This design was run with modified .lib files in place of the original ASAP7 PDK's. Gate delays, capacitances and power were changed (see the excerpt below), so these are not the results of the original ASAP7. The PDK's .lef, .gds and wire RC files are unchanged.

<file path="src/rtl/gyro_spi_pkg.sv">
// Shared definitions for the SPI gyro responder: register map, command byte
// layout, frame state encoding and the parallel sample record.
package gyro_spi_pkg;

  localparam logic [5:0] ADDR_WHO_AM_I = 6'h0F;
  localparam logic [5:0] ADDR_CTRL1    = 6'h20;
  localparam logic [5:0] ADDR_CTRL4    = 6'h23;
  localparam logic [5:0] ADDR_STATUS   = 6'h27;
  localparam logic [5:0] ADDR_OUT_XL   = 6'h28;
  localparam logic [5:0] ADDR_OUT_XH   = 6'h29;
  localparam logic [5:0] ADDR_OUT_YL   = 6'h2A;
  localparam logic [5:0] ADDR_OUT_YH   = 6'h2B;
  localparam logic [5:0] ADDR_OUT_ZL   = 6'h2C;
  localparam logic [5:0] ADDR_OUT_ZH   = 6'h2D;

  localparam int CMD_RW = 7;
  localparam int CMD_MS = 6;

  typedef enum logic [1:0] {
    ST_IDLE,
    ST_CMD,
    ST_DATA
  } state_e;

  typedef struct packed {
    logic [15:0] x;
    logic [15:0] y;
    logic [15:0] z;
  } sample_t;

endpackage

</file>
<file path="src/rtl/spi_gyro_responder_if.sv">
// SPI pin bundle between the gyro master and this responder.
interface spi_gyro_responder_if;
  logic sclk;
  logic slave_select;
  logic mosi;
  logic miso;
  logic miso_oe;

  modport master (output sclk, output slave_select, output mosi, input miso, input miso_oe);
  modport slave  (input sclk, input slave_select, input mosi, output miso, output miso_oe);
endinterface

</file>
<file path="src/rtl/spi_sync_edge.sv">
// Multi-flop synchronizer for one asynchronous pin plus rise/fall detection
// on the synchronized copy; edges are valid for one clk cycle.
module spi_sync_edge #(
  parameter int   STAGES  = 2,
  parameter logic RST_VAL = 1'b0
) (
  input  logic clk,
  input  logic rst,
  input  logic din,
  output logic level,
  output logic rise,
  output logic fall
);

  logic [STAGES-1:0] sync_q, sync_d;
  logic              prev_q, prev_d;

  // NOTE: every signal written in always_comb gets a value on every path, so no latch is inferred.
  always_comb begin
    sync_d = {sync_q[STAGES-2:0], din};
    prev_d = sync_q[STAGES-1];
  end

  // NOTE: flops use non-blocking assignments so all stages sample the same pre-edge values.
  always_ff @(posedge clk) begin
    if (rst) begin
      sync_q <= {STAGES{RST_VAL}};
      prev_q <= RST_VAL;
    end else begin
      sync_q <= sync_d;
      prev_q <= prev_d;
    end
  end

  assign level = sync_q[STAGES-1];
  assign rise  = sync_q[STAGES-1] & ~prev_q;
  assign fall  = ~sync_q[STAGES-1] & prev_q;

endmodule

</file>
<file path="src/rtl/spi_gyro_responder.sv">
// Mode-3 SPI slave model of a 3-axis gyro: command decode, small register
// file, tear-free sample loading through a one-deep pending buffer.
module spi_gyro_responder
  import gyro_spi_pkg::*;
#(
  parameter logic [7:0] WHO_AM_I_VAL = 8'hD3,
  parameter logic [7:0] CTRL1_RST    = 8'h07,
  parameter int         SYNC_STAGES  = 2
) (
  input  logic                 clk,
  input  logic                 rst,
  spi_gyro_responder_if.slave  spi,
  input  logic                 sample_valid,
  input  logic [15:0]          x_sample,
  input  logic [15:0]          y_sample,
  input  logic [15:0]          z_sample,
  output logic [7:0]           ctrl_reg1,
  output logic [7:0]           ctrl_reg4,
  output logic                 reg_wr_stb,
  output logic [5:0]           reg_wr_addr
);

  logic sclk_level, sclk_rise, sclk_fall;
  logic ss_level, ss_rise, ss_fall;
  logic mosi_s, mosi_rise, mosi_fall;

  // SCLK idles high; the select copy resets low so a reset mid-frame waits
  // for a fresh select fall instead of treating the held-low pin as one.
  spi_sync_edge #(.STAGES(SYNC_STAGES), .RST_VAL(1'b1)) u_sync_sclk (
    .clk(clk), .rst(rst), .din(spi.sclk),
    .level(sclk_level), .rise(sclk_rise), .fall(sclk_fall));
  spi_sync_edge #(.STAGES(SYNC_STAGES), .RST_VAL(1'b0)) u_sync_ss (
    .clk(clk), .rst(rst), .din(spi.slave_select),
    .level(ss_level), .rise(ss_rise), .fall(ss_fall));
  spi_sync_edge #(.STAGES(SYNC_STAGES), .RST_VAL(1'b0)) u_sync_mosi (
    .clk(clk), .rst(rst), .din(spi.mosi),
    .level(mosi_s), .rise(mosi_rise), .fall(mosi_fall));

  logic unused_edges;
  assign unused_edges = ^{sclk_level, ss_level, mosi_rise, mosi_fall};

  state_e          state_q, state_d;
  logic [2:0]      bit_cnt_q, bit_cnt_d;
  logic [7:0]      rx_shift_q, rx_shift_d;
  logic [7:0]      tx_shift_q, tx_shift_d;
  logic [5:0]      addr_q, addr_d;
  logic            rw_q, rw_d;
  logic            ms_q, ms_d;
  logic            miso_q, miso_d;
  logic            wr_stb_q, wr_stb_d;
  logic [5:0]      wr_addr_q, wr_addr_d;
  logic [7:0]      ctrl1_q, ctrl1_d;
  logic [7:0]      ctrl4_q, ctrl4_d;
  logic [5:0][7:0] out_q, out_d;
  logic            zyxda_q, zyxda_d;
  logic            zyxor_q, zyxor_d;
  logic            pend_valid_q, pend_valid_d;
  sample_t         pend_q, pend_d;

  logic [7:0] status_byte;
  logic [7:0] rx_next;
  logic [5:0] addr_next;
  logic       byte_done;
  logic       apply;
  sample_t    apply_smp;
  sample_t    cur_smp;

  assign status_byte = {zyxor_q, 3'b000, zyxda_q, 3'b000};
  assign cur_smp     = '{x: x_sample, y: y_sample, z: z_sample};

  function automatic logic [7:0] rd_mux(input logic [5:0] a, input logic [7:0] c1,
                                        input logic [7:0] c4, input logic [7:0] st,
                                        input logic [5:0][7:0] ob);
    logic [7:0] v;
    v = 8'h00;
    case (a)
      ADDR_WHO_AM_I: v = WHO_AM_I_VAL;
      ADDR_CTRL1:    v = c1;
      ADDR_CTRL4:    v = c4;
      ADDR_STATUS:   v = st;
      ADDR_OUT_XL:   v = ob[0];
      ADDR_OUT_XH:   v = ob[1];
      ADDR_OUT_YL:   v = ob[2];
      ADDR_OUT_YH:   v = ob[3];
      ADDR_OUT_ZL:   v = ob[4];
      ADDR_OUT_ZH:   v = ob[5];
      default:       v = 8'h00;
    endcase
    return v;
  endfunction

  always_comb begin
    state_d      = state_q;
    bit_cnt_d    = bit_cnt_q;
    rx_shift_d   = rx_shift_q;
    tx_shift_d   = tx_shift_q;
    addr_d       = addr_q;
    rw_d         = rw_q;
    ms_d         = ms_q;
    miso_d       = miso_q;
    wr_stb_d     = 1'b0;
    wr_addr_d    = wr_addr_q;
    ctrl1_d      = ctrl1_q;
    ctrl4_d      = ctrl4_q;
    out_d        = out_q;
    zyxda_d      = zyxda_q;
    zyxor_d      = zyxor_q;
    pend_valid_d = pend_valid_q;
    pend_d       = pend_q;
    apply        = 1'b0;
    apply_smp    = cur_smp;

    rx_next   = {rx_shift_q[6:0], mosi_s};
    addr_next = ms_q ? addr_q + 6'd1 : addr_q;
    byte_done = (bit_cnt_q == 3'd7);

    case (state_q)
      ST_IDLE: begin
        if (ss_fall) begin
          state_d   = ST_CMD;
          bit_cnt_d = 3'd0;
        end
      end
      ST_CMD: begin
        if (sclk_rise) begin
          rx_shift_d = rx_next;
          bit_cnt_d  = bit_cnt_q + 3'd1;
          if (byte_done) begin
            rw_d    = rx_next[CMD_RW];
            ms_d    = rx_next[CMD_MS];
            addr_d  = rx_next[5:0];
            state_d = ST_DATA;
            if (rx_next[CMD_RW])
              tx_shift_d = rd_mux(rx_next[5:0], ctrl1_q, ctrl4_q, status_byte, out_q);
          end
        end
      end
      ST_DATA: begin
        if (sclk_fall) begin
          miso_d     = tx_shift_q[7];
          tx_shift_d = {tx_shift_q[6:0], 1'b0};
        end
        if (sclk_rise) begin
          rx_shift_d = rx_next;
          bit_cnt_d  = bit_cnt_q + 3'd1;
          if (byte_done) begin
            if (!rw_q) begin
              if (addr_q == ADDR_CTRL1) begin
                ctrl1_d   = rx_next;
                wr_stb_d  = 1'b1;
                wr_addr_d = addr_q;
              end else if (addr_q == ADDR_CTRL4) begin
                ctrl4_d   = rx_next;
                wr_stb_d  = 1'b1;
                wr_addr_d = addr_q;
              end
            end else if (addr_q == ADDR_OUT_ZH) begin
              zyxda_d = 1'b0;
              zyxor_d = 1'b0;
            end
            addr_d = addr_next;
            if (rw_q)
              tx_shift_d = rd_mux(addr_next, ctrl1_q, ctrl4_q, status_byte, out_q);
          end
        end
      end
      default: state_d = ST_IDLE;
    endcase

    // Samples land directly while idle; inside a frame they wait for the
    // select rise so a burst read always sees one consistent sample.
    if (state_q == ST_IDLE) begin
      if (sample_valid) apply = 1'b1;
    end else if (ss_rise) begin
      state_d      = ST_IDLE;
      bit_cnt_d    = 3'd0;
      miso_d       = 1'b0;
      pend_valid_d = 1'b0;
      if (sample_valid) begin
        apply = 1'b1;
      end else if (pend_valid_q) begin
        apply     = 1'b1;
        apply_smp = pend_q;
      end
    end else if (sample_valid) begin
      pend_valid_d = 1'b1;
      pend_d       = cur_smp;
    end

    if (apply) begin
      out_d   = {apply_smp.z[15:8], apply_smp.z[7:0], apply_smp.y[15:8],
                 apply_smp.y[7:0], apply_smp.x[15:8], apply_smp.x[7:0]};
      zyxor_d = zyxor_q | zyxda_q;
      zyxda_d = 1'b1;
    end
  end

  always_ff @(posedge clk) begin
    if (rst) begin
      state_q      <= ST_IDLE;
      bit_cnt_q    <= 3'd0;
      rx_shift_q   <= 8'h00;
      tx_shift_q   <= 8'h00;
      addr_q       <= 6'd0;
      rw_q         <= 1'b0;
      ms_q         <= 1'b0;
      miso_q       <= 1'b0;
      wr_stb_q     <= 1'b0;
      wr_addr_q    <= 6'd0;
      ctrl1_q      <= CTRL1_RST;
      ctrl4_q      <= 8'h00;
      // NOTE: the OUT register array is reset because a read before the first sample must return zeros.
      out_q        <= '0;
      zyxda_q      <= 1'b0;
      zyxor_q      <= 1'b0;
      pend_valid_q <= 1'b0;
      pend_q       <= '0;
    end else begin
      state_q      <= state_d;
      bit_cnt_q    <= bit_cnt_d;
      rx_shift_q   <= rx_shift_d;
      tx_shift_q   <= tx_shift_d;
      addr_q       <= addr_d;
      rw_q         <= rw_d;
      ms_q         <= ms_d;
      miso_q       <= miso_d;
      wr_stb_q     <= wr_stb_d;
      wr_addr_q    <= wr_addr_d;
      ctrl1_q      <= ctrl1_d;
      ctrl4_q      <= ctrl4_d;
      out_q        <= out_d;
      zyxda_q      <= zyxda_d;
      zyxor_q      <= zyxor_d;
      pend_valid_q <= pend_valid_d;
      pend_q       <= pend_d;
    end
  end

  assign spi.miso    = miso_q;
  assign spi.miso_oe = (state_q != ST_IDLE);
  assign ctrl_reg1   = ctrl1_q;
  assign ctrl_reg4   = ctrl4_q;
  assign reg_wr_stb  = wr_stb_q;
  assign reg_wr_addr = wr_addr_q;

endmodule

</file>
<file path="src/flat_wrapper.sv">
// flat-port wrapper written by rule: the top's interface ports become plain ports
module spi_gyro_responder_flat import gyro_spi_pkg::*;
#(
  parameter logic [7:0] WHO_AM_I_VAL = 8'hD3,
  parameter logic [7:0] CTRL1_RST    = 8'h07,
  parameter int         SYNC_STAGES  = 2
)
  (clk, rst, sample_valid, x_sample, y_sample, z_sample, ctrl_reg1, ctrl_reg4, reg_wr_stb, reg_wr_addr, spi_sclk, spi_slave_select, spi_mosi, spi_miso, spi_miso_oe);
  spi_gyro_responder_if spi_i ();
  input  logic clk;
  input  logic rst;
  input  logic sample_valid;
  input  logic [15:0] x_sample;
  input  logic [15:0] y_sample;
  input  logic [15:0] z_sample;
  output logic [7:0] ctrl_reg1;
  output logic [7:0] ctrl_reg4;
  output logic reg_wr_stb;
  output logic [5:0] reg_wr_addr;
  input wire logic [$bits(spi_i.sclk)-1:0] spi_sclk;
  input wire logic [$bits(spi_i.slave_select)-1:0] spi_slave_select;
  input wire logic [$bits(spi_i.mosi)-1:0] spi_mosi;
  output wire logic [$bits(spi_i.miso)-1:0] spi_miso;
  output wire logic [$bits(spi_i.miso_oe)-1:0] spi_miso_oe;
  assign spi_i.sclk = spi_sclk;
  assign spi_i.slave_select = spi_slave_select;
  assign spi_i.mosi = spi_mosi;
  assign spi_miso = spi_i.miso;
  assign spi_miso_oe = spi_i.miso_oe;
  spi_gyro_responder #(.WHO_AM_I_VAL(WHO_AM_I_VAL), .CTRL1_RST(CTRL1_RST), .SYNC_STAGES(SYNC_STAGES)) u_core (.clk(clk), .rst(rst), .spi(spi_i), .sample_valid(sample_valid), .x_sample(x_sample), .y_sample(y_sample), .z_sample(z_sample), .ctrl_reg1(ctrl_reg1), .ctrl_reg4(ctrl_reg4), .reg_wr_stb(reg_wr_stb), .reg_wr_addr(reg_wr_addr));
endmodule
</file>
<file path="config.mk">
export PLATFORM = asap7
export DESIGN_NAME = spi_gyro_responder_flat
export DESIGN_NICKNAME = d
export VERILOG_FILES = /design/src/rtl/gyro_spi_pkg.sv /design/src/rtl/spi_gyro_responder_if.sv /design/src/rtl/spi_sync_edge.sv /design/src/rtl/spi_gyro_responder.sv /design/src/flat_wrapper.sv
export SDC_FILE = /design/constraint.sdc
export NUM_CORES = 1
export LEC_CHECK = 0
export BC_NLDM_LIB_FILES = /design/modified/asap7sc7p5t_AO_RVT_FF_nldm_211120.lib /design/modified/asap7sc7p5t_INVBUF_RVT_FF_nldm_220122.lib /design/modified/asap7sc7p5t_OA_RVT_FF_nldm_211120.lib /design/modified/asap7sc7p5t_SIMPLE_RVT_FF_nldm_211120.lib /design/modified/asap7sc7p5t_SEQ_RVT_FF_nldm_220123.lib
export BUFFER_PORTS_ARGS = -buffer_cell BUFx2_ASAP7_75t_R
export CORE_UTILIZATION = 60
export CORNER = BC
export CTS_CLUSTER_DIAMETER = 5
export DETAILED_ROUTE_END_ITERATION = 8
export PLACE_DENSITY = 0.89
export SYNTH_ARGS = -nofsm -noshare
export SYNTH_HDL_FRONTEND = slang
export SYNTH_SLANG_ARGS = --single-unit
</file>
<file path="constraint.sdc">
# times in ps, capacitances in fF
create_clock -name clk -period 330 [get_ports clk]
set_input_delay 66 -clock clk [delete_from_list [all_inputs] [get_ports clk]]
set_output_delay 66 -clock clk [all_outputs]
set_load 2 [all_outputs]
</file>
<file path="asap7_excerpts/config.mk">
# Some lines of asap7/config.mk
# A value set with ?= is a default, which the design's own settings replace.
export DONT_USE_CELLS          = *x1p*_ASAP7* *xp*_ASAP7*
export DONT_USE_CELLS          += SDF* ICG*
export PLACE_DENSITY ?= 0.60
export MIN_ROUTING_LAYER       ?= M2
export MIN_CLK_ROUTING_LAYER   ?= M4
export MAX_ROUTING_LAYER       ?= M7
</file>
<file path="asap7_excerpts/tech.lef">
# Some lines of asap7/lef/asap7_tech_1x_201209.lef
LAYER M2
  TYPE ROUTING ;
  DIRECTION HORIZONTAL ;
  WIDTH 0.018 ;
  PITCH 0.045 0.036 ;
END M2
LAYER M3
  TYPE ROUTING ;
  DIRECTION VERTICAL ;
  PITCH 0.036 ;
  WIDTH 0.018 ;
END M3
LAYER M4
  TYPE ROUTING ;
  DIRECTION HORIZONTAL ;
  PITCH 0.048 ;
  WIDTH 0.024 ;
END M4
LAYER M5
  TYPE ROUTING ;
  DIRECTION VERTICAL ;
  PITCH 0.048 ;
  WIDTH 0.024 ;
END M5
LAYER M6
  TYPE ROUTING ;
  DIRECTION HORIZONTAL ;
  PITCH 0.064 ;
  WIDTH 0.032 ;
END M6
LAYER M7
  TYPE ROUTING ;
  DIRECTION VERTICAL ;
  PITCH 0.064 ;
  WIDTH 0.032 ;
  TYPE ROUTING ;
  DIRECTION VERTICAL ;
END M7
# Some lines of asap7/lef/asap7sc7p5t_28_R_1x_220121a.lef
SITE asap7sc7p5t
  CLASS CORE ;
  SIZE 0.054 BY 0.270 ;
END asap7sc7p5t
</file>
<file path="asap7_excerpts/setRC.tcl">
# Some lines of asap7/setRC.tcl
# kohm/um and fF/um, for estimates until the routed wires are extracted.
set_layer_rc -layer M2 -resistance 4.62311E-02 -capacitance 1.84542E-01
set_layer_rc -layer M3 -resistance 3.63251E-02 -capacitance 1.53955E-01
set_layer_rc -layer M4 -resistance 2.03083E-02 -capacitance 1.89434E-01
set_layer_rc -layer M5 -resistance 1.93005E-02 -capacitance 1.71593E-01
set_layer_rc -layer M6 -resistance 1.18619E-02 -capacitance 1.76146E-01
set_layer_rc -layer M7 -resistance 1.25311E-02 -capacitance 1.47030E-01
set_wire_rc -signal -resistance 3.23151E-02 -capacitance 1.73323E-01
set_wire_rc -clock -resistance 5.13971E-02 -capacitance 1.44549E-01
</file>
<file path="asap7_excerpts/modified/cells.lib">
/* Modified .lib (not the original ASAP7 values) */
/* An excerpt, not the whole library; the values are the modified ones that the flow read. Cells:
   for some kinds of gate, the type with the most total area after synthesis of run 1. Some cells of
   the worst setup path after layout of run 1 are included. Some of that path's arcs have their
   delay table, with only the index points near the path's slews and loads. Further tables are
   examples, with their first few index points only. All files have the units and conditions of the
   first. Everything else is left out. */
/* /design/modified/asap7sc7p5t_AO_RVT_FF_nldm_211120.lib (modified) */
library (asap7sc7p5t_AO_RVT_FF_nldm_211120) {
  delay_model : table_lookup;
  capacitive_load_unit (1,ff);
  leakage_power_unit : "1pW";
  time_unit : "1ps";
  voltage_unit : "1V";
  nom_voltage : 0.77;
  lu_table_template (delay_template_7x7_x1) {
    variable_1 : input_net_transition;
    variable_2 : total_output_net_capacitance;
  }
  cell (AOI211x1_ASAP7_75t_R) {
    area : 0.17496;
    leakage_power () {
      value : 87.4511;
    }
    pin (Y) {
      direction : output;
      function : "(!A1 * !B * !C) + (!A2 * !B * !C)";
      max_capacitance : 46.08;
      timing () {
        related_pin : "A1";
        timing_sense : negative_unate;
        timing_type : combinational;
        cell_rise (delay_template_7x7_x1) {
          index_1 ("5, 10, 20");
          index_2 ("0.72, 1.44");
          values ( \
            "7.99012, 10.2771", \
            "8.86224, 11.1598", \
            "10.1492, 12.6148" \
          );
        }
      }
    }
    pin (A1) {
      direction : input;
      capacitance : 1.11724;
      rise_capacitance : 1.10666;
      fall_capacitance : 1.11724;
    }
    pin (A2) {
      direction : input;
      capacitance : 1.21634;
      rise_capacitance : 1.19705;
      fall_capacitance : 1.21634;
    }
    pin (B) {
      direction : input;
      capacitance : 1.18959;
      rise_capacitance : 1.16969;
      fall_capacitance : 1.18959;
    }
    pin (C) {
      direction : input;
      capacitance : 1.29281;
      rise_capacitance : 1.29281;
      fall_capacitance : 1.2908;
    }
  }
}
/* /design/modified/asap7sc7p5t_INVBUF_RVT_FF_nldm_220122.lib (modified) */
library (asap7sc7p5t_INVBUF_RVT_FF_nldm_211120) {
  lu_table_template (delay_template_7x7_x1) {
    variable_1 : input_net_transition;
    variable_2 : total_output_net_capacitance;
  }
  cell (BUFx2_ASAP7_75t_R) {
    area : 0.0729;
    leakage_power () {
      value : 172.218;
    }
    pin (Y) {
      direction : output;
      function : "A";
      max_capacitance : 92.16;
      timing () {
        related_pin : "A";
        timing_sense : positive_unate;
        timing_type : combinational;
        cell_rise (delay_template_7x7_x1) {
          index_1 ("10, 20, 40");
          index_2 ("1.44, 2.88");
          values ( \
            "15.0938, 17.516", \
            "17.9631, 20.3702", \
            "21.8586, 24.3432" \
          );
        }
      }
    }
    pin (A) {
      direction : input;
      capacitance : 0.703991;
      rise_capacitance : 0.703991;
      fall_capacitance : 0.703581;
    }
  }
  cell (INVx1_ASAP7_75t_R) {
    area : 0.04374;
    leakage_power () {
      value : 58.383;
    }
    pin (Y) {
      direction : output;
      function : "!A";
      max_capacitance : 46.08;
      timing () {
        related_pin : "A";
        timing_sense : negative_unate;
        timing_type : combinational;
        cell_rise (delay_template_7x7_x1) {
          index_1 ("5, 10, 20");
          index_2 ("1.44, 2.88");
          values ( \
            "4.97388, 7.65702", \
            "6.14069, 8.81174", \
            "8.08822, 11.252" \
          );
        }
      }
    }
    pin (A) {
      direction : input;
      capacitance : 0.943528;
      rise_capacitance : 0.943476;
      fall_capacitance : 0.943528;
    }
  }
}
/* /design/modified/asap7sc7p5t_OA_RVT_FF_nldm_211120.lib (modified) */
library (asap7sc7p5t_OA_RVT_FF_nldm_211120) {
  lu_table_template (delay_template_7x7_x1) {
    variable_1 : input_net_transition;
    variable_2 : total_output_net_capacitance;
  }
  power_lut_template (power_template_7x7_x1) {
    variable_1 : input_transition_time;
    variable_2 : total_output_net_capacitance;
  }
  cell (OA211x2_ASAP7_75t_R) {
    area : 0.11664;
    leakage_power () {
      value : 120.857;
    }
    pin (Y) {
      direction : output;
      function : "(A1 * B * C) + (A2 * B * C)";
      max_capacitance : 92.16;
      timing () {
        related_pin : "A1";
        timing_sense : positive_unate;
        timing_type : combinational;
        cell_rise (delay_template_7x7_x1) {
          index_1 ("5, 10, 20");
          index_2 ("1.44, 2.88, 5.76");
          values ( \
            "14.5193, 16.6826, 20.2557", \
            "15.584, 17.6756, 21.2659", \
            "17.6341, 19.7765, 23.3532" \
          );
        }
      }
      internal_power () {
        related_pin : "C";
        when : "(!A1 * A2 * B)";
        rise_power (power_template_7x7_x1) {
          index_1 ("5, 10");
          index_2 ("1.44, 2.88, 5.76");
          values ( \
            "0.140285, 0.143953, 0.149597", \
            "0.138984, 0.142527, 0.148221" \
          );
        }
      }
    }
    pin (A1) {
      direction : input;
      capacitance : 0.595283;
      rise_capacitance : 0.590303;
      fall_capacitance : 0.595283;
    }
    pin (A2) {
      direction : input;
      capacitance : 0.627461;
      rise_capacitance : 0.627074;
      fall_capacitance : 0.627461;
    }
    pin (B) {
      direction : input;
      capacitance : 0.480719;
      rise_capacitance : 0.480719;
      fall_capacitance : 0.47332;
    }
    pin (C) {
      direction : input;
      capacitance : 0.491987;
      rise_capacitance : 0.491987;
      fall_capacitance : 0.483056;
    }
  }
}
/* /design/modified/asap7sc7p5t_SIMPLE_RVT_FF_nldm_211120.lib (modified) */
library (asap7sc7p5t_SIMPLE_RVT_FF_nldm_250407) {
  lu_table_template (delay_template_7x7) {
    variable_1 : input_net_transition;
    variable_2 : total_output_net_capacitance;
  }
  power_lut_template (power_template_7x7) {
    variable_1 : input_transition_time;
    variable_2 : total_output_net_capacitance;
  }
  cell (AND2x2_ASAP7_75t_R) {
    area : 0.08748;
    cell_leakage_power : 91.3895;
    leakage_power () {
      value : 91.3895;
    }
    pin (Y) {
      direction : output;
      function : "(A * B)";
      max_capacitance : 92.16;
    }
    pin (A) {
      direction : input;
      capacitance : 0.531595;
      rise_capacitance : 0.531595;
      fall_capacitance : 0.520982;
    }
    pin (B) {
      direction : input;
      capacitance : 0.54239;
      rise_capacitance : 0.541571;
      fall_capacitance : 0.54239;
    }
  }
  cell (AND2x4_ASAP7_75t_R) {
    area : 0.1458;
    pin (Y) {
      direction : output;
      function : "(A * B)";
      max_capacitance : 184.32;
      timing () {
        related_pin : "A";
        timing_sense : positive_unate;
        timing_type : combinational;
        cell_fall (delay_template_7x7) {
          index_1 ("40, 80");
          index_2 ("2.88, 5.76, 11.52");
          values ( \
            "27.799, 30.4574, 34.9061", \
            "36.0818, 38.9418, 43.558" \
          );
        }
      }
    }
    pin (A) {
      direction : input;
      capacitance : 1.06059;
      rise_capacitance : 1.06059;
      fall_capacitance : 1.03934;
    }
    pin (B) {
      direction : input;
      capacitance : 1.02206;
      rise_capacitance : 1.02025;
      fall_capacitance : 1.02206;
    }
  }
  cell (NAND2x1_ASAP7_75t_R) {
    area : 0.08748;
    cell_leakage_power : 104.423;
    leakage_power () {
      value : 104.423;
    }
    pin (Y) {
      direction : output;
      function : "(!A) + (!B)";
      max_capacitance : 46.08;
      timing () {
        related_pin : "A";
        timing_sense : negative_unate;
        timing_type : combinational;
        cell_rise (delay_template_7x7) {
          index_1 ("5, 10");
          index_2 ("0.72, 1.44, 2.88");
          values ( \
            "4.96316, 6.24461, 8.73555", \
            "6.01215, 7.30125, 9.80915" \
          );
        }
      }
      internal_power () {
        related_pin : "B";
        rise_power (power_template_7x7) {
          index_1 ("5, 10");
          index_2 ("0.72, 1.44");
          values ( \
            "0.238273, 0.260509", \
            "0.217319, 0.236611" \
          );
        }
      }
    }
    pin (A) {
      direction : input;
      capacitance : 1.42425;
      rise_capacitance : 1.42425;
      fall_capacitance : 1.37981;
    }
    pin (B) {
      direction : input;
      capacitance : 1.42633;
      rise_capacitance : 1.4242;
      fall_capacitance : 1.42633;
    }
  }
  cell (NOR2x1_ASAP7_75t_R) {
    area : 0.08748;
    cell_leakage_power : 66.5157;
    leakage_power () {
      value : 66.5157;
    }
    pin (Y) {
      direction : output;
      function : "(!A * !B)";
      max_capacitance : 46.08;
      timing () {
        related_pin : "A";
        timing_sense : negative_unate;
        timing_type : combinational;
        cell_rise (delay_template_7x7) {
          index_1 ("5, 10");
          index_2 ("0.72, 1.44");
          values ( \
            "6.0407, 7.72253", \
            "7.12574, 8.86125" \
          );
        }
      }
    }
    pin (A) {
      direction : input;
      capacitance : 1.23107;
      rise_capacitance : 1.18961;
      fall_capacitance : 1.23107;
    }
    pin (B) {
      direction : input;
      capacitance : 1.24773;
      rise_capacitance : 1.24773;
      fall_capacitance : 1.24552;
    }
  }
  cell (OR3x1_ASAP7_75t_R) {
    area : 0.08748;
    cell_leakage_power : 113.578;
    leakage_power () {
      value : 113.578;
    }
    pin (Y) {
      direction : output;
      function : "(A) + (B) + (C)";
      max_capacitance : 46.08;
      timing () {
        related_pin : "A";
        timing_sense : positive_unate;
        timing_type : combinational;
        cell_rise (delay_template_7x7) {
          index_1 ("5, 10, 20");
          index_2 ("0.72, 1.44");
          values ( \
            "8.18813, 9.8942", \
            "9.3416, 11.0498", \
            "10.9172, 12.65" \
          );
        }
      }
    }
    pin (A) {
      direction : input;
      capacitance : 0.640621;
      rise_capacitance : 0.640621;
      fall_capacitance : 0.639418;
    }
    pin (B) {
      direction : input;
      capacitance : 0.600923;
      rise_capacitance : 0.589431;
      fall_capacitance : 0.600923;
    }
    pin (C) {
      direction : input;
      capacitance : 0.633343;
      rise_capacitance : 0.6205;
      fall_capacitance : 0.633343;
    }
  }
  cell (XNOR2x2_ASAP7_75t_R) {
    area : 0.16038;
    cell_leakage_power : 250.071;
    leakage_power () {
      value : 250.071;
    }
    pin (Y) {
      direction : output;
      function : "(A * B) + (!A * !B)";
      max_capacitance : 92.16;
      timing () {
        related_pin : "A";
        timing_sense : non_unate;
        timing_type : combinational;
        cell_rise (delay_template_7x7) {
          index_1 ("5, 10");
          index_2 ("1.44, 2.88");
          values ( \
            "13.0632, 14.4917", \
            "13.7911, 15.223" \
          );
        }
      }
    }
    pin (A) {
      direction : input;
      capacitance : 1.27704;
      rise_capacitance : 1.26948;
      fall_capacitance : 1.27704;
    }
    pin (B) {
      direction : input;
      capacitance : 1.19692;
      rise_capacitance : 1.19692;
      fall_capacitance : 1.0835;
    }
  }
}
/* /design/modified/asap7sc7p5t_SEQ_RVT_FF_nldm_220123.lib (modified) */
library (asap7sc7p5t_SEQ_RVT_FF_nldm_220123) {
  lu_table_template (delay_template_7x7) {
    variable_1 : input_net_transition;
    variable_2 : total_output_net_capacitance;
  }
  power_lut_template (passive_power_template_7x1) {
    variable_1 : input_transition_time;
  }
  cell (DFFHQNx1_ASAP7_75t_R) {
    area : 0.2916;
    leakage_power () {
      value : 301.396;
    }
    pin (QN) {
      direction : output;
      function : "IQN";
      max_capacitance : 46.08;
      timing () {
        related_pin : "CLK";
        timing_sense : non_unate;
        timing_type : rising_edge;
        cell_fall (delay_template_7x7) {
          index_1 ("10, 20");
          index_2 ("11.52, 23.04");
          values ( \
            "64.0482, 90.231", \
            "66.6816, 92.8364" \
          );
        }
      }
    }
    pin (CLK) {
      direction : input;
      capacitance : 0.600311;
      rise_capacitance : 0.595066;
      fall_capacitance : 0.600311;
      internal_power () {
        when : "(!D * !QN)";
        fall_power (passive_power_template_7x1) {
          index_1 ("5, 10");
          values ( \
            "0.459861, 0.456149" \
          );
        }
      }
    }
    pin (D) {
      direction : input;
      capacitance : 0.714552;
      rise_capacitance : 0.714552;
      fall_capacitance : 0.712144;
    }
    ff (IQN,IQNN) {
      clocked_on : "CLK";
      next_state : "!D";
    }
  }
}
</file>
Results with the modified .lib:
---- Word level (Yosys, flattened, before mapping) ----
Index checks and enable logic that the tools add are counted.
cells by class
  add/sub/neg operators ................... 2
  reduce and logical (&&, ||, !) cells .... 22
  bitwise gates (word level) .............. 16
  equal/unequal tests ..................... 31
  muxes and demuxes ....................... 53
operator list
  operator             number
  $mux 48              4
  $pmux 8 s10          2
  $eq 6x6->1 const B   21
  $mux 8               7
  $mux 6               7
  $mux 1               20
  $reduce_and 5->1     4
  $reduce_bool 2->1    9
  $pmux 8 s2           1
  $eq 6x4->1 const B   2
  $mux 3               4
  $pmux 6 s2           1
  $not 1->1            11
  $mux 2               5
  $ne 2x1->1 const B   5
  $add 6x1->6 const B  1
  $pmux 2 s3           1
  $pmux 3 s2           1
  $reduce_and 3->1     2
  $reduce_and 6->1     1
  $reduce_or 5->1      1
  $and 1x1->1          4
  $reduce_and 2->1     2
  $reduce_and 4->1     1
  other kinds (7)      7
word-level totals
  logic and storage cells ................. 153
  output and inout port bits .............. 25
  bits of input ports ..................... 54
  register bits ........................... 159

---- Depth between registers and ports, before layout ----
Gate-level depths: netlist of run 1.
  depth in word-level cells ............... 8
  gate-level depth with buffers ........... 8
  gate-level depth less buffers ........... 6

---- Hierarchy ----
Synthesis of run 1 repeated with hierarchy kept, for this count alone.
unflattened totals
  cells, all modules ...................... 924
  area, all modules ....................... 124.294 um^2
modules (own cells, without submodules)
  module              area an instance (um^2)  instances  cells an instance  sequential area each (um^2)
  spi_gyro_responder  119.833                  1          894                44.032
  spi_sync_edge       1.487                    3          10                 0.875

---- Least setup slack after synthesis of run 1 ----
OpenSTA, ideal clock, no wires.
  path type ............................... flip-flop to flip-flop
  start point ............................. register u_core.state_q[1]
  end point ............................... register u_core.out_q[31] in the netlist's numbering
  data required time ...................... 317.0 ps
  period minus slack after synthesis ...... 210.0 ps
  cell stages (with the launch flop) ...... 8
  arrival ................................. 197.0 ps
  library setup time ...................... 13.0 ps
  path slack .............................. 120.0 ps
  path buffers ............................ 3
  cells stage by stage .................... DFFHQNx1 > AND2x4 > OR5x1 > BUFx2 > BUFx3 > BUFx3 > OA211x2 > AOI211x1
between the ends
  cells in the longest elaborated chain, start to end .. 2
  elaborated cells on any way between the ends .. 3
  those cells by class .................... mux (2); reduce/logical (1)
RTL lines
  element                            line                       text
  from (decl)                        spi_gyro_responder.sv:42   state_e state_q, state_d;
  from (signal assigned)             spi_gyro_responder.sv:219  state_q <= state_d;
  $logic_not 2->1 *                  spi_gyro_responder.sv:172  if (state_q == ST_IDLE) begin
  $mux 48 or $mux 1 (tied branches)  spi_gyro_responder.sv:172
  to (signal assigned)               spi_gyro_responder.sv:231  out_q <= out_d;
  to (decl)                          spi_gyro_responder.sv:54   logic [5:0][7:0] out_q, out_d;
Every way passes the cells marked *; elsewhere a longest branch is shown, timed or not.
A chain may end at the register's enable or synchronous reset.

---- Worst setup path after layout of run 1 ----
  start point ............................. register u_core.state_q[0]
  end point ............................... output spi_miso_oe
between the ends
  cells in the longest elaborated chain, start to end .. 1
RTL lines
  element            line                       text
  $reduce_bool 2->1  spi_gyro_responder.sv:240  assign spi.miso_oe = (state_q != ST_IDLE);
  to (decl)          flat_wrapper.sv:24         output wire logic [$bits(spi_i.miso_oe)-1:0] spi_miso_oe;
Every way passes these cells.

---- The excerpt's cells in the synthesized netlist of run 1 ----
instances and area
  cell type                      number  area (um^2)
  DFFHQNx1                       159     46.364
  OA211x2                        129     15.047
  NAND2x1                        130     11.372
  AOI211x1                       56      9.798
  BUFx2                          60      4.374
  INVx1                          55      2.406
  NOR2x1                         18      1.575
  AND2x2                         16      1.400
  OR3x1                          16      1.400
  XNOR2x2                        3       0.481
  AND2x4                         3       0.437
  types not in the excerpt (27)  208     25.092
  all cells                      853     119.746

---- Slew, load and delay along the final worst setup path of run 1 ----
Extracted parasitics: loads include the wires, and delays are computed at the effective capacitance, not at the whole load.
start of the path
  path type ............................... flip-flop to output port
  clock arrival at the launching flip-flop .. 71.1 ps
arcs
  cell type  arc      transitions  wire delay to the input (ps)  input slew (ps)  fanout  load (fF)  arc delay (ps)  output arrival (ps)
  DFFHQNx1   CLK->QN  rise->fall   0.0                           15.4             12      12.28      65.6            136.7
  AND2x4     A->Y     fall->fall   3.5                           71.1             8       7.82       38.1            178.3
  INVx1      A->Y     fall->rise   1.1                           18.5             2       1.80       8.5             187.9
  BUFx2      A->Y     rise->rise   0.2                           11.0             1       2.19       16.5            204.6
end of the path
  arrival ................................. 204.9 ps
  data required time ...................... 264.0 ps
  path slack .............................. 59.1 ps

Results with the modified .lib:
==> results of run 1 <==
## flip-flops by register name, indices dropped and copies added (netlist names), 3 cells and up
register	cells
u_core.ctrl_reg4	8
u_core.bit_cnt_q	3
u_core.tx_shift_q	8
u_core.reg_wr_addr	6
u_core.ctrl_reg1	8
u_core.rx_shift_q	7
u_core.out_q	48
u_core.addr_q	6
u_core.pend_q	48
## through the flow
stage,power [µW],area (µm²),worst slack [ps],instances
floorplan,591,120,120,853
global placement,619,124,89.1,975
detailed placement,621,124,84.6,975
CTS,1170,129,61.9,1007
global route,1190,129,54.6,1007
finish,1170,129,59.1,1007
## logic make-up after synthesis
family / count (synthesis) / synth area share (%)
AOI/OAI and AO/OA: 309 / 34.0
xor gates and xnor gates: 4 / 0.536
buffers and inverters: 128 / 6.90
DFF: 159 / 38.7
and+or+nand+nor: 253 / 19.8
## power breakdown
group,internal (µW),switching [µW]
logic,33.4,65.8
registers,476,32.8
clock network,216,341
## per-layer routing
metal	routed length [µm]	vias up	track usage (%)
M1	-	3246	-
M2	913	4679	27.9
M3	1250	811	23.1
M4	352	124	4.14
M5	114	4	4.00
M6	1	0	0
M7	0	-	0
## layout by cell type (no fill, tap or decap), drive strengths merged
master / instances
DFFHQN: 159
AO32: 1
OA22: 20
XOR2: 1
AO211: 1
OAI22: 10
OR3: 16
OA211: 129
NAND3: 2
AND4: 13
AOI21: 6
OAI21: 9
AOI221: 4
AND3: 12
INV: 66
OA221: 2
NAND2: 130
OA222: 14
AO22: 1
AOI211: 56
BUF: 112
AND2: 19
OR4: 13
AO221: 7
AO21: 34
OR5: 11
OA21: 15
XNOR2: 3
NOR3: 4
NOR2: 18
AND5: 5
OR2: 10
## worst max path at each step
stage                       endpoint  slack [ps]  cells past startpoint
global placement    u_core.out_q[12]          89                      5
finish                   spi_miso_oe          59                      3
CTS                      spi_miso_oe          62                      3
floorplan           u_core.out_q[31]         120                      7
global route             spi_miso_oe          55                      3
detailed placement  u_core.out_q[12]          85                      5
## layout make-up
class | count | share of cell area (%)
Clock buffer | 21 | 3.27
Clock inverter | 11 | 0.656
Inverter | 55 | 1.87
Multi-Input combinational cell | 566 | 50.5
Sequential cell | 159 | 36.0
Tap cell | 104 | 2.35
Timing Repair Buffer | 91 | 5.38
==> summary.txt, run 1 <==
Finish
  – Fraction of layout cells with a size suffix above 1: a little under two fifths
  – Final core utilization: approximately two thirds
  – Reg area: ~46 µm²
  – Net count, final: ~940
  – Multi-input logic area: between 60 and 70 µm²
  – Ant. Diodes: 0
  – Filler cell count: between 800 and 900
  – Synth-to-Final Area Change: 7.68%

Worst setup path
  – R2R cell count: 5
  – Reg2Reg Setup Slack: ~70 ps
  – Reg-to-Reg End: u_core.out_q[14]
  – Crit-path cells: AND2x4 > INVx1 > BUFx2
  – Setup crit start: u_core.state_q[0]
  – Highest-delay cell along the critical path: DFFHQNx1
  – Cell family with most CP delay: flip-flops
  – Reg2reg start: u_core.state_q[0]
  – WP data required: around 260 ps
  – Crit Path Category: reg2out
  – Critical Path Max Stage Delay: ~66 ps
  – Crit path arrival time: about 200 ps
  – CP bufs+invs: 2
  – Crit path max fanout: 12
  – Crit path capture type: output pin
  – CP startpoint kind: register

Synthesis
  – Synthesized area: about 120 µm²
  – Synth area leader: DFFHQNx1
  – Syn nets: 907
  – Yosys warning total: 1
  – Post-synth top area share: about two fifths
  – Post-synthesis sequential area ratio: between 30% and 40%
  – Synth area leaders: DFFHQNx1, OA211x2, NAND2x1
  – Top FF cell, synth: DFFHQNx1
  – Synthesis-stage register bit count: ~160
  – Share of flip-flops with an asynchronous set or reset: 0%
  – Cells after synthesis: 853
  – Avg Cell Area, Syn: around 0.14 µm²
  – Synth cell types: 38
  – Synth top cells by count: DFFHQNx1, NAND2x1, OA211x2
  – Count leader, synth: DFFHQNx1

Worst hold path
  – WHS Endpoint: u_core.u_sync_sclk.sync_q[0]
  – Hold Path Stages: 2
  – Worst Hold Class: in2reg
  – Min-delay src: spi_sclk

Run status
  – Outcome: completed

STA
  – Worst-margin pin slew: 161 ps
  – Setup violations, final: 0
  – WHS: approximately 7.3 ps
  – Fin. max-slew vios: 0
  – Worst rel slew slack: 49.8%
  – Setup Skew: about 7.8 ps
  – Fin Setup TNS: 0 ps
  – Final hold vios: 0
  – Fmax: 3.69 GHz
  – RSZ-0062 raised after global routing: false
  – Final min period: 271 ps
  – Final Cycle Share: a little over 80%

Clock network
  – Clock Latency Late Sink: about 75 ps
  – Post-CTS Hold Buffers: 0
  – CTS clk-pin slew, worst paths: roughly 15 ps
  – Clock sink count: between 150 and 200
  – TritonCTS buffer count: 17
  – CTS resizes: 0
  – CTS Root Cell: BUFx4
  – CTS tree: done
  – CTS H-tree lvls: 4
  – Clk buf depth: 2
  – Setup Buffers After CTS: 0

Drt
  – Drt wl/cell: roughly 2.6 µm
  – Vias: between 8,000 and 9,000
  – Iteration-0 DRC Markers: 329
  – Drt pass-1 iters: 4
  – Via/cell ratio: ~9
  – Final wirelength: between 2000 and 3000 µm
  – Post-DRT Antenna Nets: 0
  – # DRC: 0

Floorplan
  – Die area: approximately 260 µm²
  – Core area: a little under 200 µm²
  – Chip height: ~16 µm
  – Initial core utilization: around three fifths
  – Die X-Extent: between 15 and 20 µm
  – Num ports: 79
  – Row Count: 52

Placement
  – DPL Wire Length: about 1900 µm
  – Final GP Congestion: approximately 0.64
  – PortBufs: a little under 80

Global route
  – Grt total ovfl: 0
  – Total track usage: between 10 and 15%
  – Largest net degree at the start of global routing: 50
  – Number of global-route vias before repair: about 7,700
  – Global-route wire length before repair: 4040 µm

Power and ir drop
  – Peak supply drop: between 3 and 4 mV
  – PwrDens: between 9000 and 10,000 mW/mm²
  – Lkg Pwr: roughly 0.13 µW

Run
  – Max-cap viol count: 0
No activity file was read; power rests on OpenSTA's default activity.
==> run 2, diff against run 1 <==
--- a/config.mk
+++ b/config.mk
@@ -7,11 +7,11 @@
 export LEC_CHECK = 0
 export BC_NLDM_LIB_FILES = /design/modified/asap7sc7p5t_AO_RVT_FF_nldm_211120.lib /design/modified/asap7sc7p5t_INVBUF_RVT_FF_nldm_220122.lib /design/modified/asap7sc7p5t_OA_RVT_FF_nldm_211120.lib /design/modified/asap7sc7p5t_SIMPLE_RVT_FF_nldm_211120.lib /design/modified/asap7sc7p5t_SEQ_RVT_FF_nldm_220123.lib
 export BUFFER_PORTS_ARGS = -buffer_cell BUFx2_ASAP7_75t_R
-export CORE_UTILIZATION = 60
+export CORE_UTILIZATION = 54
 export CORNER = BC
 export CTS_CLUSTER_DIAMETER = 5
 export DETAILED_ROUTE_END_ITERATION = 8
-export PLACE_DENSITY = 0.89
+export PLACE_DENSITY = 0.85
 export SYNTH_ARGS = -nofsm -noshare
 export SYNTH_HDL_FRONTEND = slang
 export SYNTH_SLANG_ARGS = --single-unit
==> constraint.sdc (replaced) <==
# times in ps, capacitances in fF
create_clock -name clk -period 248 [get_ports clk]
set_input_delay 49.6 -clock clk [delete_from_list [all_inputs] [get_ports clk]]
set_output_delay 49.6 -clock clk [all_outputs]
set_load 2 [all_outputs]
Results with the modified .lib:
==> summary.txt, run 2 (synthesis results as in run 1) <==
Drt
  – Final wirelength: around 2700 µm
  – Drt pass-1 iters: 4
  – Drt wl/cell: about 2.5 µm
  – Top routing layer used: M5
  – WL M2: 926 µm
  – Iteration-0 DRC Markers: about 300
  – M4 Wirelength: 351 µm
  – M3 wire len: 1310 µm
  – Post-DRT Antenna Nets: 0
  – Vias: about 9,000
  – # DRC: 0
  – Via/cell ratio: ~8.4

Finish
  – Net count, final: between 1,000 and 1,500
  – Synth-to-Final Area Change: 12.3%
  – Final Cell Area: 134 µm²
  – Final core utilization: slightly above 60%
  – Ant. Diodes: 0
  – Commonest non-fill, non-tap cell in the layout: DFFHQNx1
  – Top flop regs: u_core.out_q (48), u_core.pend_q (48)
  – Filler cell count: between 900 and 1,000
  – Most frequent cells in the layout: DFFHQNx1, BUFx2, NAND2x1
  – Fraction of layout cells with a size suffix above 1: ~41%

Clock network
  – Clock sink count: about 160
  – Clock Latency Late Sink: around 75 ps
  – CTS H-tree lvls: 4
  – CTS tree: done
  – CTS clk-pin slew, worst paths: 14 ps
  – TritonCTS buffer count: 17
  – Clk buf depth: 2
  – CTS Root Cell: BUFx4
  – CTS resizes: 0

Power and ir drop
  – PwrDens: about 12,000 mW/mm²
  – Peak supply drop: around 6 mV
  – Lkg Pwr: 0.137 µW

Floorplan
  – Initial core utilization: a little under three fifths
  – Num ports: 79
  – Die X-Extent: 16.9 µm
  – Die area: between 200 and 300 µm²
  – Core area: around 220 µm²
  – Chip height: about 17 µm
  – Row Count: 54

STA
  – Worst rel slew slack: 50.5%
  – Setup violations, final: 0
  – Final Cycle Share: between 90% and 100%
  – Fin Setup TNS: 0 ps
  – RSZ-0062 raised after global routing: false
  – Fmax: 4.27 GHz
  – Worst-margin pin slew: 158 ps
  – Setup Skew: ~7.5 ps
  – Final hold vios: 0
  – Setup WS post-layout: approximately 14 ps
  – Final min period: about 230 ps
  – Fin. max-slew vios: 0

Worst setup path
  – CP Capture Point: spi_miso_oe
  – CP startpoint kind: register
  – Crit path max fanout: 8
  – Reg2Reg Setup Slack: around 20 ps
  – R2R cell count: 5
  – Reg-to-Reg End: u_core.out_q[21]
  – Crit path arrival time: roughly 180 ps
  – Crit Path Category: reg2out
  – Crit path capture type: output pin
  – WP data required: just under 200 ps
  – Setup crit start: u_core.state_q[1]
  – Reg2reg start: u_core.state_q[1]

Placement
  – DP Worst Slack: approximately 27 ps
  – PortBufs: a little under 80
  – Post-place instance area: 125 µm²
  – DPL Wire Length: roughly 1900 µm
  – Final GP Congestion: around 0.63

Worst hold path
  – Worst Hold Class: in2reg

Run
  – Max-cap viol count: 0

Global route
  – Number of global-route vias before repair: roughly 7,900
  – Total track usage: 11.2%
  – Largest net degree at the start of global routing: 55
  – Global-route wire length before repair: approximately 4100 µm
  – Grt total ovfl: 0

Run status
  – Outcome: completed
run 2: cell count changes in the layout (fill, tap and decap cells not counted), moves of 3 or more:
cell / delta
BUFx16f: +4
BUFx2: +55
BUFx6f: +4
INVx4: -3
run 2: final cells by class:
cell class | count | area (µm²) | share of cell area, %
tap | 108 | 3.15 | 2.34
inverter | 55 | 2.41 | 1.79
timing repair buffer | 151 | 11.6 | 8.65
multi-input combinational | 566 | 65.1 | 48.4
sequential | 159 | 46.4 | 34.5
clock buffer | 24 | 5.22 | 3.88
clock inverter | 7 | 0.569 | 0.423
run 2: how the worst min path moves through the flow:
stage,from,endpoint,slack [ps],cells past startpoint
final,spi_slave_select,u_core.u_sync_ss.sync_q[0],4,3
after global routing,spi_slave_select,u_core.u_sync_ss.sync_q[0],1,3
after CTS,spi_sclk,u_core.u_sync_sclk.sync_q[0],1,3
after detailed placement,u_core.u_sync_sclk.sync_q[0],u_core.u_sync_sclk.sync_q[1],29,1
after global placement,u_core.u_sync_sclk.sync_q[0],u_core.u_sync_sclk.sync_q[1],29,1
after floorplan,u_core.u_sync_sclk.sync_q[0],u_core.u_sync_sclk.sync_q[1],28,1
run 2: repair_timing:
action,4_1_cts,5_1_grt
hold buffers,51,3
setup buffers,0,0
endpoints found under the hold margin,51,3
run 2: critical path, stage by stage (launching register included):
cell and delay, ps:
DFFHQNx1 55, AND2x4 30, INVx1 8, BUFx2 17
run 2: layer usage:
layer / vias to the layer above / global-route usage [%]
M5: 0 / 2.50
M3: 815 / 22.5
M4: 101 / 3.81
M6: 0 / 0
M7: - / 0
M1: 3365 / -
M2: 4749 / 26.1
run 2: power breakdown:
part	leakage (µW)	total (µW)	switching (µW)	internal [µW]
Sequential	0.0515	676	43.3	633
Combinational	0.0744	148	94.4	53.0
Clock	0.0107	811	461	350
run 2: stage by stage:
| stage | total power, µW | cells | hold slack (ps) |
|---|---|---|---|
| after floorplan | 786 | 853 | 28.3 |
| after global placement | 826 | 985 | 28.6 |
| after detailed placement | 827 | 985 | 28.8 |
| after CTS | 1630 | 1067 | 0.952 |
| after global routing | 1670 | 1070 | 0.984 |
| final | 1630 | 1070 | 3.87 |
==> run 3, diff against run 2 <==
--- a/config.mk
+++ b/config.mk
@@ -7,11 +7,11 @@
 export LEC_CHECK = 0
 export BC_NLDM_LIB_FILES = /design/modified/asap7sc7p5t_AO_RVT_FF_nldm_211120.lib /design/modified/asap7sc7p5t_INVBUF_RVT_FF_nldm_220122.lib /design/modified/asap7sc7p5t_OA_RVT_FF_nldm_211120.lib /design/modified/asap7sc7p5t_SIMPLE_RVT_FF_nldm_211120.lib /design/modified/asap7sc7p5t_SEQ_RVT_FF_nldm_220123.lib
 export BUFFER_PORTS_ARGS = -buffer_cell BUFx2_ASAP7_75t_R
-export CORE_UTILIZATION = 54
+export CORE_UTILIZATION = 60
 export CORNER = BC
 export CTS_CLUSTER_DIAMETER = 5
 export DETAILED_ROUTE_END_ITERATION = 8
-export PLACE_DENSITY = 0.85
+export PLACE_DENSITY = 0.89
 export SYNTH_ARGS = -nofsm -noshare
 export SYNTH_HDL_FRONTEND = slang
 export SYNTH_SLANG_ARGS = --single-unit
==> constraint.sdc (replaced) <==
# times in ps, capacitances in fF
create_clock -name clk -period 220 [get_ports clk]
set_input_delay 44 -clock clk [delete_from_list [all_inputs] [get_ports clk]]
set_output_delay 44 -clock clk [all_outputs]
set_load 2 [all_outputs]
Results with the modified .lib:
==> summary.txt, run 3 (synthesis results as in run 1) <==
Run status
  – Outcome: completed

STA
  – Setup Skew: between 6 and 7 ps
  – Final hold vios: 0
  – Fin. max-slew vios: 0
  – WHS: 1.85 ps
  – RSZ-0062 raised after global routing: false
  – Worst-margin pin slew: 157 ps
  – Setup violations, final: 0
  – Final Cycle Share: 96.9%
  – Final min period: roughly 210 ps
  – Fin Setup TNS: 0 ps
  – Worst rel slew slack: between 50 and 60%
  – Fmax: ~4.7 GHz

Worst setup path
  – Crit Path Category: reg2reg
  – Crit path capture type: register
  – Crit path arrival time: about 280 ps
  – Crit path max fanout: 11
  – WP data required: 288 ps
  – CP startpoint kind: register

Finish
  – Synth-to-Final Area Change: 17.4%
  – Reg area: between 40 and 50 µm²
  – Most frequent cells in the layout: BUFx2, DFFHQNx1, NAND2x1
  – Final cell count without fillers: between 1,000 and 1,500
  – Fraction of layout cells with a size suffix above 1: between 40% and 50%
  – Multi-input logic area: 65.1 µm²
  – Filler cell count: approximately 760
  – Final core utilization: between 70% and 80%
  – Commonest non-fill, non-tap cell in the layout: BUFx2
  – Net count, final: between 1,000 and 1,500
  – Ant. Diodes: 0
  – Final Cell Area: between 100 and 150 µm²
  – Top flop regs: u_core.out_q (48), u_core.pend_q (48)

Clock network
  – Clk buf depth: 2
  – Clock sink count: 159
  – CTS H-tree lvls: 4
  – CTS clk-pin slew, worst paths: between 15 and 20 ps
  – CTS tree: done
  – TritonCTS buffer count: 17
  – Clock Latency Late Sink: between 70 and 80 ps
  – CTS Root Cell: BUFx4

Placement
  – Final GP Congestion: approximately 0.67
  – DPL Wire Length: 2000 µm
  – Cells after DPL: 1,011
  – PortBufs: 78
  – Post-place instance area: around 130 µm²

Floorplan
  – Initial core utilization: 60.5%
  – Core area: around 200 µm²
  – Num ports: roughly 80
  – Die X-Extent: 16.1 µm
  – Die area: around 260 µm²
  – Row Count: 52
  – Chip height: roughly 16 µm

Global route
  – Largest net degree at the start of global routing: 52
  – Global-route wire length before repair: between 4000 and 5000 µm
  – Number of global-route vias before repair: roughly 8,400
  – Total track usage: between 10% and 20%
  – Grt total ovfl: 0

Drt
  – Post-DRT Antenna Nets: 0
  – Vias: roughly 9,600
  – Drt pass-1 iters: 4
  – # DRC: 0
  – Drt wl/cell: 2.60 µm
  – Via/cell ratio: between 8 and 9
  – Final wirelength: around 2900 µm
  – Iteration-0 DRC Markers: around 420

Power and ir drop
  – Lkg Pwr: about 0.15 µW
  – PwrDens: 13,400 mW/mm²
  – Peak supply drop: ~4.7 mV

Worst hold path
  – Worst Hold Class: in2reg

Run
  – Max-cap viol count: 0
run 3: changes by cell type in the layout (fill, tap and decap cells not counted):
| cell | change |
|---|---|
| INVx5 | +1 |
| BUFx3 | +22 |
| BUFx8 | +3 |
| BUFx16f | -1 |
| DFFHQNx1 | -2 |
| BUFx6f | +9 |
| INVx2 | -1 |
| INVx3 | -1 |
| BUFx2 | +38 |
| DFFHQNx2 | +2 |
run 3: report_power, final:
group | switching [µW] | internal (µW)
Combinational | 117 | 68.9
Sequential | 48.3 | 713
Clock | 527 | 406
Total | 692 | 1190
run 3: critical path: stages, from the launching register on:
cell and delay, ps:
DFFHQNx1 55, OR3x1 37, NOR2x1 29, OAI21x1 20, BUFx3 21, OAI22x1 7
OR4x1 19, OA211x2 16
run 3: metrics by stage:
step	total power, µW	worst slack (ps)
6_report	1880	6.90
5_1_grt	1910	1.78
3_5_place_dp	936	13.1
2_1_floorplan	886	10.0
3_3_place_gp	934	14.6
4_1_cts	1860	8.99
run 3: cell type report:
cell class / instances / area share (%)
repair buffers: 220 / 12.5
multi-input cells: 566 / 46.3
well taps: 104 / 2.16
flip-flops and latches: 159 / 33.0
clock inverters: 6 / 0.384
inverters: 55 / 1.71
clock buffers: 26 / 3.86
run 3: final timing paths:
kind	startpoint	end	slack [ps]	cells after the start
worst max register to register	u_core.addr_q[1]	u_core.tx_shift_q[7]	7	7
worst min register to register	u_core.u_sync_sclk.sync_q[0]	u_core.u_sync_sclk.sync_q[1]	29	1
worst max-delay path	u_core.addr_q[1]	u_core.tx_shift_q[7]	7	7
worst min-delay path	y_sample[9]	u_core.pend_q[25]	2	3
run 3: repair_timing:
item	CTS	global route
endpoints found under the setup margin	1	0
endpoints found under the hold margin	100	32
setup buffers	2	0
resized for setup	2	0
hold buffers	60	32
run 3: layer usage:
layer / wire (µm) / vias up / global-route usage (%)
M4: 411 / 130 / 4.14
M2: 939 / 5048 / 29.4
M7: 0 / - / 0
M1: - / 3504 / -
M5: 102 / 2 / 3.80
M6: 1 / 0 / 0
M3: 1490 / 920 / 24.9
